[src/rtl/pseudo_sensor_pkg.sv]
`default_nettype none
// ----------------------------------------------------------------------------
// pseudo_sensor_pkg : shared ROI geometry and capture state encoding
// Rev 1.0
// ----------------------------------------------------------------------------
package pseudo_sensor_pkg;

  localparam int ROI_N      = 28;
  localparam int SCALE_LOG2 = 3;
  localparam int ROI_PIX    = ROI_N * ROI_N;
  localparam int IDX_W      = 10;

  typedef enum logic [1:0] {
    IDLE = 2'd0,
    ARM  = 2'd1,
    CAPT = 2'd2
  } cap_state_e;

endpackage
`default_nettype wire

[src/rtl/roi_window_sampler.sv]
`default_nettype none
// ----------------------------------------------------------------------------
// roi_window_sampler : ROI window / decimation test and raster index counter
// Rev 1.0
// ----------------------------------------------------------------------------
module roi_window_sampler
  import pseudo_sensor_pkg::*;
#(
  parameter int ROI_X0     = 208,
  parameter int ROI_Y0     = 128,
  parameter int ROI_N      = pseudo_sensor_pkg::ROI_N,
  parameter int SCALE_LOG2 = pseudo_sensor_pkg::SCALE_LOG2
) (
  input  logic                               p_clk,
  input  logic                               arst_p_n,
  input  logic                               de,
  input  logic [9:0]                         px,
  input  logic [8:0]                         py,
  input  logic                               idx_clr,
  input  logic                               idx_inc,
  output logic                               sample,
  output logic [pseudo_sensor_pkg::IDX_W-1:0] index
);

  localparam int         SPAN   = ROI_N << SCALE_LOG2;
  localparam logic [10:0] X_LO  = 11'(ROI_X0);
  localparam logic [10:0] X_HI  = 11'(ROI_X0 + SPAN);
  localparam logic [9:0]  Y_LO  = 10'(ROI_Y0);
  localparam logic [9:0]  Y_HI  = 10'(ROI_Y0 + SPAN);
  localparam logic [10:0] X_MSK = 11'((1 << SCALE_LOG2) - 1);
  localparam logic [9:0]  Y_MSK = 10'((1 << SCALE_LOG2) - 1);

  logic             de_d_q, de_d_d;
  logic [IDX_W-1:0] index_q, index_d;
  logic [10:0]      x_ext, x_off;
  logic [9:0]       y_ext, y_off;

  // de is delayed once so that it lines up with the registered px/py/pix
  always_comb begin
    de_d_d = de;
    x_ext  = {1'b0, px};
    y_ext  = {1'b0, py};
    x_off  = x_ext - X_LO;
    y_off  = y_ext - Y_LO;
    sample = de_d_q
             && (x_ext >= X_LO) && (x_ext < X_HI)
             && (y_ext >= Y_LO) && (y_ext < Y_HI)
             && ((x_off & X_MSK) == 11'd0)
             && ((y_off & Y_MSK) == 10'd0);
    index_d = index_q;
    if (idx_clr) begin
      index_d = '0;
    end else if (idx_inc) begin
      index_d = index_q + {{(IDX_W-1){1'b0}}, 1'b1};
    end
  end

  always_ff @(posedge p_clk or negedge arst_p_n) begin
    if (!arst_p_n) begin
      de_d_q  <= 1'b0;
      index_q <= '0;
    end else begin
      de_d_q  <= de_d_d;
      index_q <= index_d;
    end
  end

  assign index = index_q;

endmodule
`default_nettype wire

[src/rtl/roi_capture_ctrl.sv]
`default_nettype none
// ----------------------------------------------------------------------------
// roi_capture_ctrl : ROI capture FSM, ping-pong bank ownership and drop count
// Rev 1.0
// ----------------------------------------------------------------------------
module roi_capture_ctrl
  import pseudo_sensor_pkg::*;
#(
  parameter int ROI_X0     = 208,
  parameter int ROI_Y0     = 128,
  parameter int ROI_N      = pseudo_sensor_pkg::ROI_N,
  parameter int SCALE_LOG2 = pseudo_sensor_pkg::SCALE_LOG2
) (
  input  logic        p_clk,
  input  logic        arst_p_n,
  input  logic        de,
  input  logic [9:0]  px,
  input  logic [8:0]  py,
  input  logic [7:0]  pix,
  input  logic        sof,
  input  logic        eof,
  input  logic        run,
  output logic        wr_en,
  output logic [10:0] wr_addr,
  output logic [7:0]  wr_data,
  output logic        frm_valid,
  output logic        frm_bank,
  input  logic        frm_ack,
  output logic        cap_busy,
  output logic [7:0]  drop_cnt
);

  localparam int FRAME_PIX = ROI_N * ROI_N;

  cap_state_e       state_q, state_d;
  logic             wr_bank_q, wr_bank_d;
  logic             rd_bank_q, rd_bank_d;
  logic [1:0]       full_q, full_d;
  logic [7:0]       drop_q, drop_d;
  logic             wr_en_q, wr_en_d;
  logic [10:0]      wr_addr_q, wr_addr_d;
  logic [7:0]       wr_data_q, wr_data_d;

  logic             sample;
  logic             idx_clr;
  logic             wr_fire;
  logic [IDX_W-1:0] index;
  logic [IDX_W-1:0] idx_after;

  roi_window_sampler #(
    .ROI_X0     (ROI_X0),
    .ROI_Y0     (ROI_Y0),
    .ROI_N      (ROI_N),
    .SCALE_LOG2 (SCALE_LOG2)
  ) u_sampler (
    .p_clk    (p_clk),
    .arst_p_n (arst_p_n),
    .de       (de),
    .px       (px),
    .py       (py),
    .idx_clr  (idx_clr),
    .idx_inc  (wr_fire),
    .sample   (sample),
    .index    (index)
  );

  always_comb begin
    state_d   = state_q;
    wr_bank_d = wr_bank_q;
    rd_bank_d = rd_bank_q;
    full_d    = full_q;
    drop_d    = drop_q;
    idx_clr   = 1'b0;
    wr_fire   = (state_q == CAPT) && sample;
    // index as it will stand once a write coinciding with eof is counted
    idx_after = index + {{(IDX_W-1){1'b0}}, wr_fire};
    wr_en_d   = wr_fire;
    wr_addr_d = wr_fire ? {wr_bank_q, index} : wr_addr_q;
    wr_data_d = wr_fire ? pix : wr_data_q;

    if (frm_ack && full_q[rd_bank_q]) begin
      full_d[rd_bank_q] = 1'b0;
      rd_bank_d         = ~rd_bank_q;
    end

    case (state_q)
      IDLE: begin
        if (run) state_d = ARM;
      end
      ARM: begin
        if (sof) begin
          if (!run) begin
            state_d = IDLE;
          end else if (!full_q[wr_bank_q]) begin
            state_d = CAPT;
            idx_clr = 1'b1;
          end else if (drop_q != 8'hFF) begin
            drop_d = drop_q + 8'd1;
          end
        end
      end
      CAPT: begin
        if (eof) begin
          state_d = run ? ARM : IDLE;
          // a truncated frame leaves its bank free for the next attempt
          if (idx_after == IDX_W'(FRAME_PIX)) begin
            full_d[wr_bank_q] = 1'b1;
            wr_bank_d         = ~wr_bank_q;
          end
        end
      end
      default: state_d = IDLE;
    endcase
  end

  always_ff @(posedge p_clk or negedge arst_p_n) begin
    if (!arst_p_n) begin
      state_q   <= IDLE;
      wr_bank_q <= 1'b0;
      rd_bank_q <= 1'b0;
      full_q    <= 2'b00;
      drop_q    <= 8'd0;
      wr_en_q   <= 1'b0;
      wr_addr_q <= 11'd0;
      wr_data_q <= 8'd0;
    end else begin
      state_q   <= state_d;
      wr_bank_q <= wr_bank_d;
      rd_bank_q <= rd_bank_d;
      full_q    <= full_d;
      drop_q    <= drop_d;
      wr_en_q   <= wr_en_d;
      wr_addr_q <= wr_addr_d;
      wr_data_q <= wr_data_d;
    end
  end

  assign wr_en     = wr_en_q;
  assign wr_addr   = wr_addr_q;
  assign wr_data   = wr_data_q;
  assign frm_valid = full_q[rd_bank_q];
  assign frm_bank  = rd_bank_q;
  assign cap_busy  = (state_q == CAPT);
  assign drop_cnt  = drop_q;

endmodule
`default_nettype wire

[config.mk]
export PLATFORM = ihp-sg13g2
export DESIGN_NAME = roi_capture_ctrl
export DESIGN_NICKNAME = d
export VERILOG_FILES = /design/src/rtl/pseudo_sensor_pkg.sv /design/src/rtl/roi_window_sampler.sv /design/src/rtl/roi_capture_ctrl.sv
export SDC_FILE = /design/constraint.sdc
export NUM_CORES = 1
export LEC_CHECK = 0
export BUFFER_PORTS_ARGS = -buffer_cell sg13g2_buf_2
export CAP_MARGIN = 20
export CORE_MARGIN = 20
export CORE_UTILIZATION = 52
export DETAILED_ROUTE_END_ITERATION = 10
export GPL_ROUTABILITY_DRIVEN = 1
export GPL_TIMING_DRIVEN = 1
export HOLD_SLACK_MARGIN = 0.08
export PLACE_DENSITY = 0.89
export SYNTH_ARGS = -nofsm -noshare
export SYNTH_HDL_FRONTEND = slang
export SYNTH_SLANG_ARGS = --single-unit
[constraint.sdc]
create_clock -name p_clk -period 1.3 [get_ports p_clk]
set_input_delay 0.13 -clock p_clk [delete_from_list [all_inputs] [get_ports p_clk]]
set_output_delay 0.13 -clock p_clk [all_outputs]
set_load 0.03 [all_outputs]
==> run metrics, run 1 <==
Metal3 Usage GRT=0.08678; Layout Skew=~0.0048 ns; Final Net Count=319; Fin. Hold Viols=0; Reg-to-Reg End=full_q[0]$_DFF_PN0_; DP Area=0.004485 mm2; Cells after Synth=between 150 and 200; final setup fails=0; gr busiest metal=Metal2; DIE AREA=0.01578 mm2; Worst-path clk slew=0.04 ns; Max clock buf depth=2; share of layout cells above drive strength 1=0.3007; area grow syn2layout=23.24%; global route overflow=0; Final period util=0.9338; Die Wd=125.6 um; unrepaired setup endpoints after global routing=no; sequential area share after synthesis=0.5786; FP Rows=21; crit path DAT=1.31 ns; pwr dens=546.1 mW/mm2; antenna-violating nets left=0; max-fanout violation count=0; clock latency on the worst-skew pair=0.22 ns; GR Metal4 Demand/Resource=0.003882; most frequent cells in the layout=buf_2, dfrbpq_1, o21ai_1, nand2_1; cells on worst reg2reg path=6; worst path required time=1.39 ns; Total GRT Usage=0.06165; reg2reg setup slack=0.09 ns; Crit. End Element=register; CTS root buf=buf_4; Yosys warnings=1; DR vias=1617; Die H=125.6 um; Max Cap Viol=0; status=finished clean; CTS tree=built; CP max FO=4; TNS Setup=0 ns; antenna violations before repair=0; Yosys reg bits=45; hold slack=0.09452 ns; Worst-Margin Slew=0.2521 ns; fin. max-slew vios=0; Worst VDD drop=3.792 mV; TritonCTS buffer count=9; clk sink count=45; Critical Path Start Type=register; Leakage=around 160 nW; Critical Path Start=state_q[0]$_DFFE_PN0P_; initial core utilization=0.5618; Wirelength per Cell=around 24 um; Global Route Metal2 Usage=0.1666; f_max=about 0.82 GHz; DRT iter0 DRCs=66; IO buf count=61; Design Power=~2.6 mW; Non-Filler Instances=286; Placed Instances=270; Final GP Congestion=0.5083; IO Count=65; largest net degree at the start of global routing=9; Crit Reg-Reg Startpoint=state_q[0]$_DFFE_PN0P_; syn nets=227; n_taps=0; drt via density=~5.7; commonest non-fill, non-tap cell in the layout=buf_2; hpwl dp=approximately 5600 um; Post-synth top flop=dfrbpq_1; Ant. Diodes=0; DRT Pass-1 Iters=4; post-synthesis cell area=0.003810 mm2; Avg Inst Size Synth=19.74 um2; post-synth cell types=30; number of global-route vias before repair=1623; hold crit path type=in -> reg; core area=0.006782 mm2; first-pass GRT wire length=10680 um; total routed wirelength=about 6900 um; type of the worst setup path=reg -> reg; number of remaining DRC errors=0; CP endpoint=full_q[0]$_DFF_PN0_; minimum clock period=1.214 ns; htree depth=3; fin area=0.004696 mm2; Worst slew margin=0.8995
kinds of logic after synthesis:
family / synth area share
and+or+nand+nor: 0.1814
DFF: 0.5786
AOI/OAI and AO/OA: 0.07951
muxes: 0.08762
buffers and inverters: 0.04238
xor gates and xnor gates: 0.03048
cell usage after synthesis (4+ instances only):
cell	number	area share
nand3b_1	4	0.013
nor2_1	8	0.015
a21oi_1	7	0.017
dfrbpq_1	45	0.58
or4_1	4	0.015
nand2_1	20	0.038
mux2_2	4	0.021
mux2_1	14	0.067
nand4_1	5	0.014
inv_1	11	0.016
o21ai_1	21	0.050
nand2b_1	4	0.0095
nand3_1	8	0.019
nor2b_1	7	0.017
xnor2_1	6	0.023
layer usage:
layer | vias to the layer above | wire, um
Metal5 | - | 0
Metal4 | 0 | 189
Metal3 | 35 | 2767
Metal2 | 681 | 3960
Metal1 | 901 | -
layout make-up:
cell class	count	area, um2
clock inverter	3	16.33
inverter	12	67.13
clock buffer	9	130.6
sequential	45	2205
timing repair buffer	86	832.8
fill	312	2087
multi-input combinational	131	1444
state kept, by name, indices dropped and copies added (netlist names):
name              count
frm_bank              1
wr_addr              11
wr_en                 1
u_sampler.index      10
full_q                2
state_q               2
drop_cnt              8
wr_data               8
u_sampler.de_d_q      1
wr_bank_q             1
per-stage QoR:
stage / utilization / setup slack (ns)
floorplan: - / 0.1871
global placement: 0.6613 / 0.06899
detailed placement: 0.6613 / 0.01751
CTS: 0.6878 / 0.01277
global route: 0.6923 / 0.002432
finish: 0.6923 / 0.08612
power by group:
group          internal (mW)  total (mW)  switching, mW
sequential              1.88        1.89        0.00703
combinational         0.0661       0.132         0.0660
clock                  0.261       0.541          0.280
critical path, cell delays in order (launching register included):
cell      delay [ns]
dfrbpq_1        0.19
nand2b_2        0.13
buf_1           0.10
nor4_1          0.26
nand3_1         0.14
mux2_2          0.18
o21ai_1         0.09
what timing repair did:
item / CTS / global route
gates resized for setup: 0 / 0
hold buffers: 2 / 1
setup buffers: 0 / 1
pin swaps: 1 / 0
hold endpoints to repair: 2 / 1
setup endpoints to repair: 2 / 25
worst min path at each step:
stage / start / to / cells past startpoint
2_1_floorplan: de / u_sampler.de_d_q$_DFF_PN0_ / 0
3_3_place_gp: de / u_sampler.de_d_q$_DFF_PN0_ / 1
3_5_place_dp: de / u_sampler.de_d_q$_DFF_PN0_ / 1
4_1_cts: sof / state_q[0]$_DFFE_PN0P_ / 2
5_1_grt: pix[4] / wr_data[4]$_DFFE_PN0P_ / 2
6_report: run / state_q[0]$_DFFE_PN0P_ / 3
Note: power is estimated with default switching activity, not from simulation.
==> inputs of run 2 (changes only) <==
--- a/config.mk
+++ b/config.mk
@@ -14,6 +14,7 @@
 export GPL_TIMING_DRIVEN = 1
 export HOLD_SLACK_MARGIN = 0.08
 export PLACE_DENSITY = 0.89
+export RECOVER_POWER = 25
 export SYNTH_ARGS = -nofsm -noshare
 export SYNTH_HDL_FRONTEND = slang
 export SYNTH_SLANG_ARGS = --single-unit
==> run 2 against run 1 <==
Die area is the same. Wire length is essentially flat. Sequential power is essentially flat. Combinational power is essentially flat. Non-clock buffer count is the same. Register-to-register slack is essentially flat. Global-route usage is the same. Total power shrank 0.16%. Core utilization shrank 0.27 points. Critical endpoint unchanged. Largest cell class unchanged. Largest power group unchanged.
==> run metrics, run 2 (same netlist as run 1, synthesis figures left out) <==
CTS root buf=buf_4; antenna violations before repair=0 (unchanged); type of the worst setup path=reg -> reg; Final Net Count=319 (unchanged); Worst-path clk slew=0.04 ns (about the same); Ant. Diodes=0 (unchanged); Design Power=2.560 mW (-0.16%); Leakage=161.3 nW (about the same); Max clock buf depth=2 (unchanged); Worst-Margin Slew=0.2521 ns (unchanged); CTS resizes=0 (unchanged); Layout fillers=315 (+0.96%); Fin. Hold Viols=0 (unchanged); clock latency on the worst-skew pair=0.22 ns (about the same); Total GRT Usage=0.06165 (unchanged); Layout Skew=0.004843 ns (-0.0000005600 ns); FP Rows=21 (unchanged); status=finished clean; number of remaining DRC errors=0 (unchanged); largest net degree at the start of global routing=9 (unchanged); clk sink count=45 (unchanged); IO buf count=61 (unchanged); fin. max-slew vios=0 (unchanged); f_max=0.8238 GHz (about the same); global route overflow=0 (unchanged); minimum clock period=1.214 ns (+0.00005330 ns); Die Wd=125.6 um (unchanged); Max Cap Viol=0 (unchanged); drt via density=5.643 (-0.19%); WHS Path Cells=3 (unchanged); Worst VDD drop=3.772 mV (-0.54%); Crit. End Element=register; worst path required time=1.39 ns (about the same); TNS Setup=0 ns (unchanged); hpwl dp=5612 um (unchanged); Worst slew margin=0.8995 (unchanged); share of layout cells above drive strength 1=0.2937 (-0.006993); cells on worst reg2reg path=6 (unchanged); initial core utilization=0.5618 (unchanged); Wirelength per Cell=24.16 um (about the same); unrepaired setup endpoints after global routing=no; crit path DAT=1.31 ns (about the same); pwr dens=547.3 mW/mm2 (+0.22%); final setup fails=0 (unchanged); total routed wirelength=6911 um (about the same); DRT iter0 DRCs=68 (+3.0%); Critical Path Start Type=register; DP Area=0.004485 mm2 (unchanged); most frequent cells in the layout=buf_2, dfrbpq_1, o21ai_1, nand2_1, buf_1; DRT Pass-1 Iters=4 (unchanged); number of global-route vias before repair=1623 (unchanged); max incr delay on CP=0.26 ns (about the same); first-pass GRT wire length=10680 um (unchanged); hold crit path type=in -> reg; DIE AREA=0.01578 mm2 (unchanged); CP max FO=4 (unchanged); Final GP Congestion=0.5083 (unchanged); IO Count=65 (unchanged); max-fanout violation count=0 (unchanged); CTS tree=built; commonest non-fill, non-tap cell in the layout=buf_2; n_taps=0 (unchanged); Die H=125.6 um (unchanged); Final period util=0.9338 (about the same); htree depth=3 (unchanged); fin area=0.004678 mm2 (-0.39%); crit-path cells=nand2b_2 > buf_1 > nor4_1 > nand3_1 > mux2_2 > o21ai_1; TritonCTS buffer count=9 (unchanged); area grow syn2layout=22.76%; Slowest cell on crit path=nor4_1; core area=0.006782 mm2 (unchanged); antenna-violating nets left=0 (unchanged); Largest register FFs=11 (unchanged); DR vias=1614 (-0.19%)
-- run 2: changes by cell type in the layout (fill, tap and decap cells not counted) --
| cell | previous run | this run |
|---|---|---|
| buf_1 | 14 | 16 |
| buf_8 | 2 | 1 |
| buf_2 | 62 | 61 |
-- run 2: per-layer routing --
metal   routed length [um]  vias to the layer above  global-route usage
Metal4                 189                        0            0.003882
Metal1                   -                      900                   -
Metal3                2769                       35             0.08678
Metal5                   0                        -                   0
Metal2                3952                      679              0.1666
-- run 2: per-stage QoR --
stage	util	hold WS [ns]	setup slack, ns	cells
floorplan	-	0.1622	0.1871	193
global placement	0.6613	0.2240	0.06899	270
detailed placement	0.6613	0.2255	0.01751	270
CTS	0.6878	0.08117	0.01277	284
global route	0.6897	0.08097	0.002432	286
finish	0.6897	0.09446	0.08607	286
-- run 2: layout make-up --
class | count | area (um2) | share of cell area
clock inverters | 3 | 16.33 | 0.003491
inverters | 12 | 67.13 | 0.01435
multi-input cells | 131 | 1444 | 0.3088
clock buffers | 9 | 130.6 | 0.02793
flip-flops and latches | 45 | 2205 | 0.4713
repair buffers | 86 | 814.7 | 0.1742
-- run 2: what timing repair did --
item                                    4_1_cts  5_1_grt
pin swaps                                     1        0
setup buffers                                 0        1
cloned                                        0        0
endpoints found under the setup margin        2       25
hold endpoints to repair                      2        1
hold buffers                                  2        1
-- run 2: worst max-delay path, delay by kind of cell (launching register included) --
family | cells | cell delay (ns)
AND/OR/NAND/NOR | 3 | 0.53
flip-flops | 1 | 0.19
multiplexers | 1 | 0.18
buffers and inverters | 1 | 0.10
AO/OA/AOI/OAI | 1 | 0.09
-- run 2: worst paths after layout --
kind | end | slack, ns | start
setup / recovery | full_q[0]$_DFF_PN0_ | 0.09 | state_q[0]$_DFFE_PN0P_
hold / removal | state_q[0]$_DFFE_PN0P_ | 0.09 | run
setup reg to reg | full_q[0]$_DFF_PN0_ | 0.09 | state_q[0]$_DFFE_PN0P_
hold reg to reg | wr_addr[1]$_DFFE_PN0P_ | 0.29 | wr_addr[1]$_DFFE_PN0P_
max in group asynchronous | wr_addr[0]$_DFFE_PN0P_ | 0.55 | arst_p_n
min in group asynchronous | u_sampler.index[6]$_DFFE_PN0P_ | 0.24 | arst_p_n
-- run 2: power breakdown --
group | switching, mW | internal, mW
clock network | 0.280 | 0.261
registers | 0.00703 | 1.88
logic | 0.0654 | 0.0633
total | 0.352 | 2.21
==> inputs of run 3 (changes only) <==
--- a/config.mk
+++ b/config.mk
@@ -15,6 +15,8 @@
 export HOLD_SLACK_MARGIN = 0.08
 export PLACE_DENSITY = 0.89
 export RECOVER_POWER = 25
+export REMOVE_ABC_BUFFERS = 1
 export SYNTH_ARGS = -nofsm -noshare
 export SYNTH_HDL_FRONTEND = slang
+export SYNTH_HIERARCHICAL = 1
 export SYNTH_SLANG_ARGS = --single-unit
==> run 3 against run 2 <==
The flow now finishes with violations (setup timing). Flip-flop and latch count is the same. Core utilization grew 1.4 points. First-iteration DRC count grew 26%. Critical endpoint is now u_sampler/index[9]$_DFFE_PN0P_. Largest cell class unchanged.
==> run metrics, run 3 <==
status=complete, but fails checks; failing checks=setup timing; Post-synth top flop=dfrbpq_1; largest net degree at the start of global routing=9 (unchanged); final setup fails=9 (+9); TritonCTS buffer count=9 (unchanged); initial core utilization=0.5579 (-0.003897); Worst-path clk slew=0.05 ns (about the same); share of layout cells above drive strength 1=0.3405 (+0.04680); cells on worst reg2reg path=12 (+6); Max Cap Viol=0 (unchanged); Wirelength per Cell=24.89 um (+3.0%); Die Wd=124.8 um (-0.62%); Crit Reg-Reg Startpoint=u_sampler/de_d_q$_DFF_PN0_; setup ws final=-0.09369 ns (-0.1798 ns); Critical Path Start Type=register; CTS root buf=buf_4; synth top area cells=dfrbpq_1, mux2_1, nor2_1; DRT Pass-1 Iters=4 (unchanged); commonest non-fill, non-tap cell in the layout=buf_2; pwr dens=614.7 mW/mm2 (+12%); hold slack=0.09896 ns (+0.004499 ns); number of global-route vias before repair=1619 (-0.25%); clock latency on the worst-skew pair=0.22 ns (about the same); Yosys warnings=4 (+3); DIE AREA=0.01558 mm2 (-1.2%); DR vias=1633 (+1.2%); dpl ws=-0.1603 ns (-0.1778 ns); crit path DAT=1.50 ns (+0.19 ns); Reg-to-Reg End=u_sampler/index[9]$_DFFE_PN0P_; post-synth cell types=29 (-3.3%); Critical Path Start=u_sampler/de_d_q$_DFF_PN0_; htree depth=3 (unchanged); Slowest cell on crit path=dfrbpq_1; CP endpoint=u_sampler/index[9]$_DFFE_PN0P_; first-pass GRT wire length=10450 um (-2.2%); top cells by count, synth=dfrbpq_1, mux2_1, nor2_1; global route overflow=0 (unchanged); Synth top area share=0.5892 (+0.01066); worst path required time=1.41 ns (+0.02 ns); Fin. Hold Viols=0 (unchanged); CP max FO=5 (+1); f_max=0.7175 GHz (-13%); cell with the most instances after synthesis=dfrbpq_1; IO buf count=61 (unchanged); post-synthesis cell area=0.003741 mm2 (-1.8%); max incr delay on CP=0.19 ns (-0.07 ns); most frequent cells in the layout=buf_2, dfrbpq_1, mux2_1, buf_1, nor2_1; clk sink count=45 (unchanged); hold crit path type=in -> reg; total routed wirelength=6945 um (+0.49%); drt via density=5.853 (+3.7%); antenna violations before repair=0 (unchanged); Non-Filler Instances=279 (-2.4%); Placed Instances=258 (-4.4%); Layout Skew=0.003630 ns (-0.001213 ns); Largest register FFs=11 (unchanged); Final period util=1.072 (+0.1383); Final Net Count=312 (-2.2%); Die H=124.8 um (-0.62%); minimum clock period=1.394 ns (+0.1798 ns); Total GRT Usage=0.06030 (-0.001348); antenna-violating nets left=0 (unchanged); number of remaining DRC errors=0 (unchanged); DRT iter0 DRCs=86 (+26%); n_taps=0 (unchanged); FP Rows=21 (unchanged); Worst VDD drop=2.990 mV (-21%); Leakage=160.3 nW (-0.61%); Worst-Margin Slew=0.2235 ns (-0.02859 ns); IO Count=65 (unchanged); crit-path cells=inv_2 > nor4_2 > nand4_1 > a21oi_2 > nand2_2 > inv_2 > nand4_1 > buf_4 > buf_1 > nor4_2 > xnor2_1 > nor2_1; CTS tree=built; max-fanout violation count=0 (unchanged); type of the worst setup path=reg -> reg; core area=0.006706 mm2 (-1.1%); largest area contributor in the netlist=dfrbpq_1; Ant. Diodes=0 (unchanged); area grow syn2layout=26.14%; sequential area share after synthesis=0.5892 (+0.01066); unrepaired setup endpoints after global routing=yes; Worst slew margin=0.9109 (+0.01140); reg2reg setup slack=-0.09 ns (-0.18 ns); Cells after Synth=184 (-4.7%); Crit. End Element=register; fin area=0.004719 mm2 (+0.89%); Yosys reg bits=45 (unchanged); fin. max-slew vios=0 (unchanged); Layout fillers=276 (-12%); Avg Inst Size Synth=20.33 um2 (+3.0%); DP Area=0.004393 mm2 (-2.1%); Final GP Congestion=0.4961 (-2.4%); Max clock buf depth=2 (unchanged); hpwl dp=5254 um (-6.4%)
## run 3: cell types whose count changed in the layout (fill, tap and decap cells not counted), sizes merged, moves of 3 or more
cell / before / now
a21oi: 7 / 11
mux2: 18 / 23
nand2: 20 / 14
nand3b: 4 / 0
nor2: 8 / 18
o21ai: 21 / 7
or4: 4 / 0
xnor2: 6 / 9
## run 3: area by class of cell
| type | count | area [um2] | area share |
|---|---|---|---|
| inverter | 10 | 58.06 | 0.01230 |
| sequential | 45 | 2205 | 0.4671 |
| timing repair buffer | 87 | 825.6 | 0.1749 |
| clock inverter | 3 | 16.33 | 0.003460 |
| multi-input combinational | 125 | 1484 | 0.3145 |
| clock buffer | 9 | 130.6 | 0.02768 |
## run 3: kinds of logic after synthesis
family | Yosys count | synth area share
xor gates and xnor gates | 11 | 0.04268
buffers and inverters | 14 | 0.02522
muxes | 23 | 0.1120
and+or+nand+nor | 68 | 0.1707
AOI/OAI and AO/OA | 23 | 0.06013
DFF | 45 | 0.5892
## run 3: what timing repair did
action,4_1_cts,5_1_grt
endpoints found under the setup margin,24,26
pin swaps,9,7
hold buffers,1,2
setup buffers,5,4
endpoints found under the hold margin,1,2
resized for setup,9,7
## run 3: critical path, delay by kind of cell, from the launching register on
family	cells	cell delay [ns]
buffers and inverters	4	0.27
AO/OA/AOI/OAI	1	0.11
XOR/XNOR	1	0.12
AND/OR/NAND/NOR	6	0.58
flip-flops	1	0.19
## run 3: metal layers
metal   vias to the layer above  track usage  part of all wire  routed length, um
Metal5                        -            0                 0                  0
Metal4                        0            0             0.022                152
Metal3                       37      0.08468              0.40               2769
Metal2                      734       0.1671              0.58               4023
Metal1                      862            -                 -                  -
## run 3: through the flow
step                  util  total power [mW]  setup TNS (ns)
floorplan                -             2.217          -6.703
global placement    0.6550             2.354         -0.6844
detailed placement  0.6550             2.365          -2.611
CTS                 0.6921             2.912         -0.2756
global route        0.7037             2.989          -1.499
finish              0.7037             2.901         -0.5513
## run 3: worst min-delay path by stage
| stage | startpoint | end | slack (ns) | cells after the start |
|---|---|---|---|---|
| after floorplan | de | u_sampler/de_d_q$_DFF_PN0_ | 0.16 | 0 |
| after CTS | pix[4] | wr_data[4]$_DFFE_PN0P_ | 0.09 | 2 |
| after global routing | pix[0] | wr_data[0]$_DFFE_PN0P_ | 0.08 | 2 |
| after global placement | de | u_sampler/de_d_q$_DFF_PN0_ | 0.22 | 1 |
| after detailed placement | de | u_sampler/de_d_q$_DFF_PN0_ | 0.22 | 1 |
| final | pix[0] | wr_data[0]$_DFFE_PN0P_ | 0.1 | 2 |
## run 3: power breakdown
group          internal (mW)  switching [mW]
registers               1.97          0.0602
logic                  0.129           0.188
clock network          0.261           0.294
total                   2.36           0.542
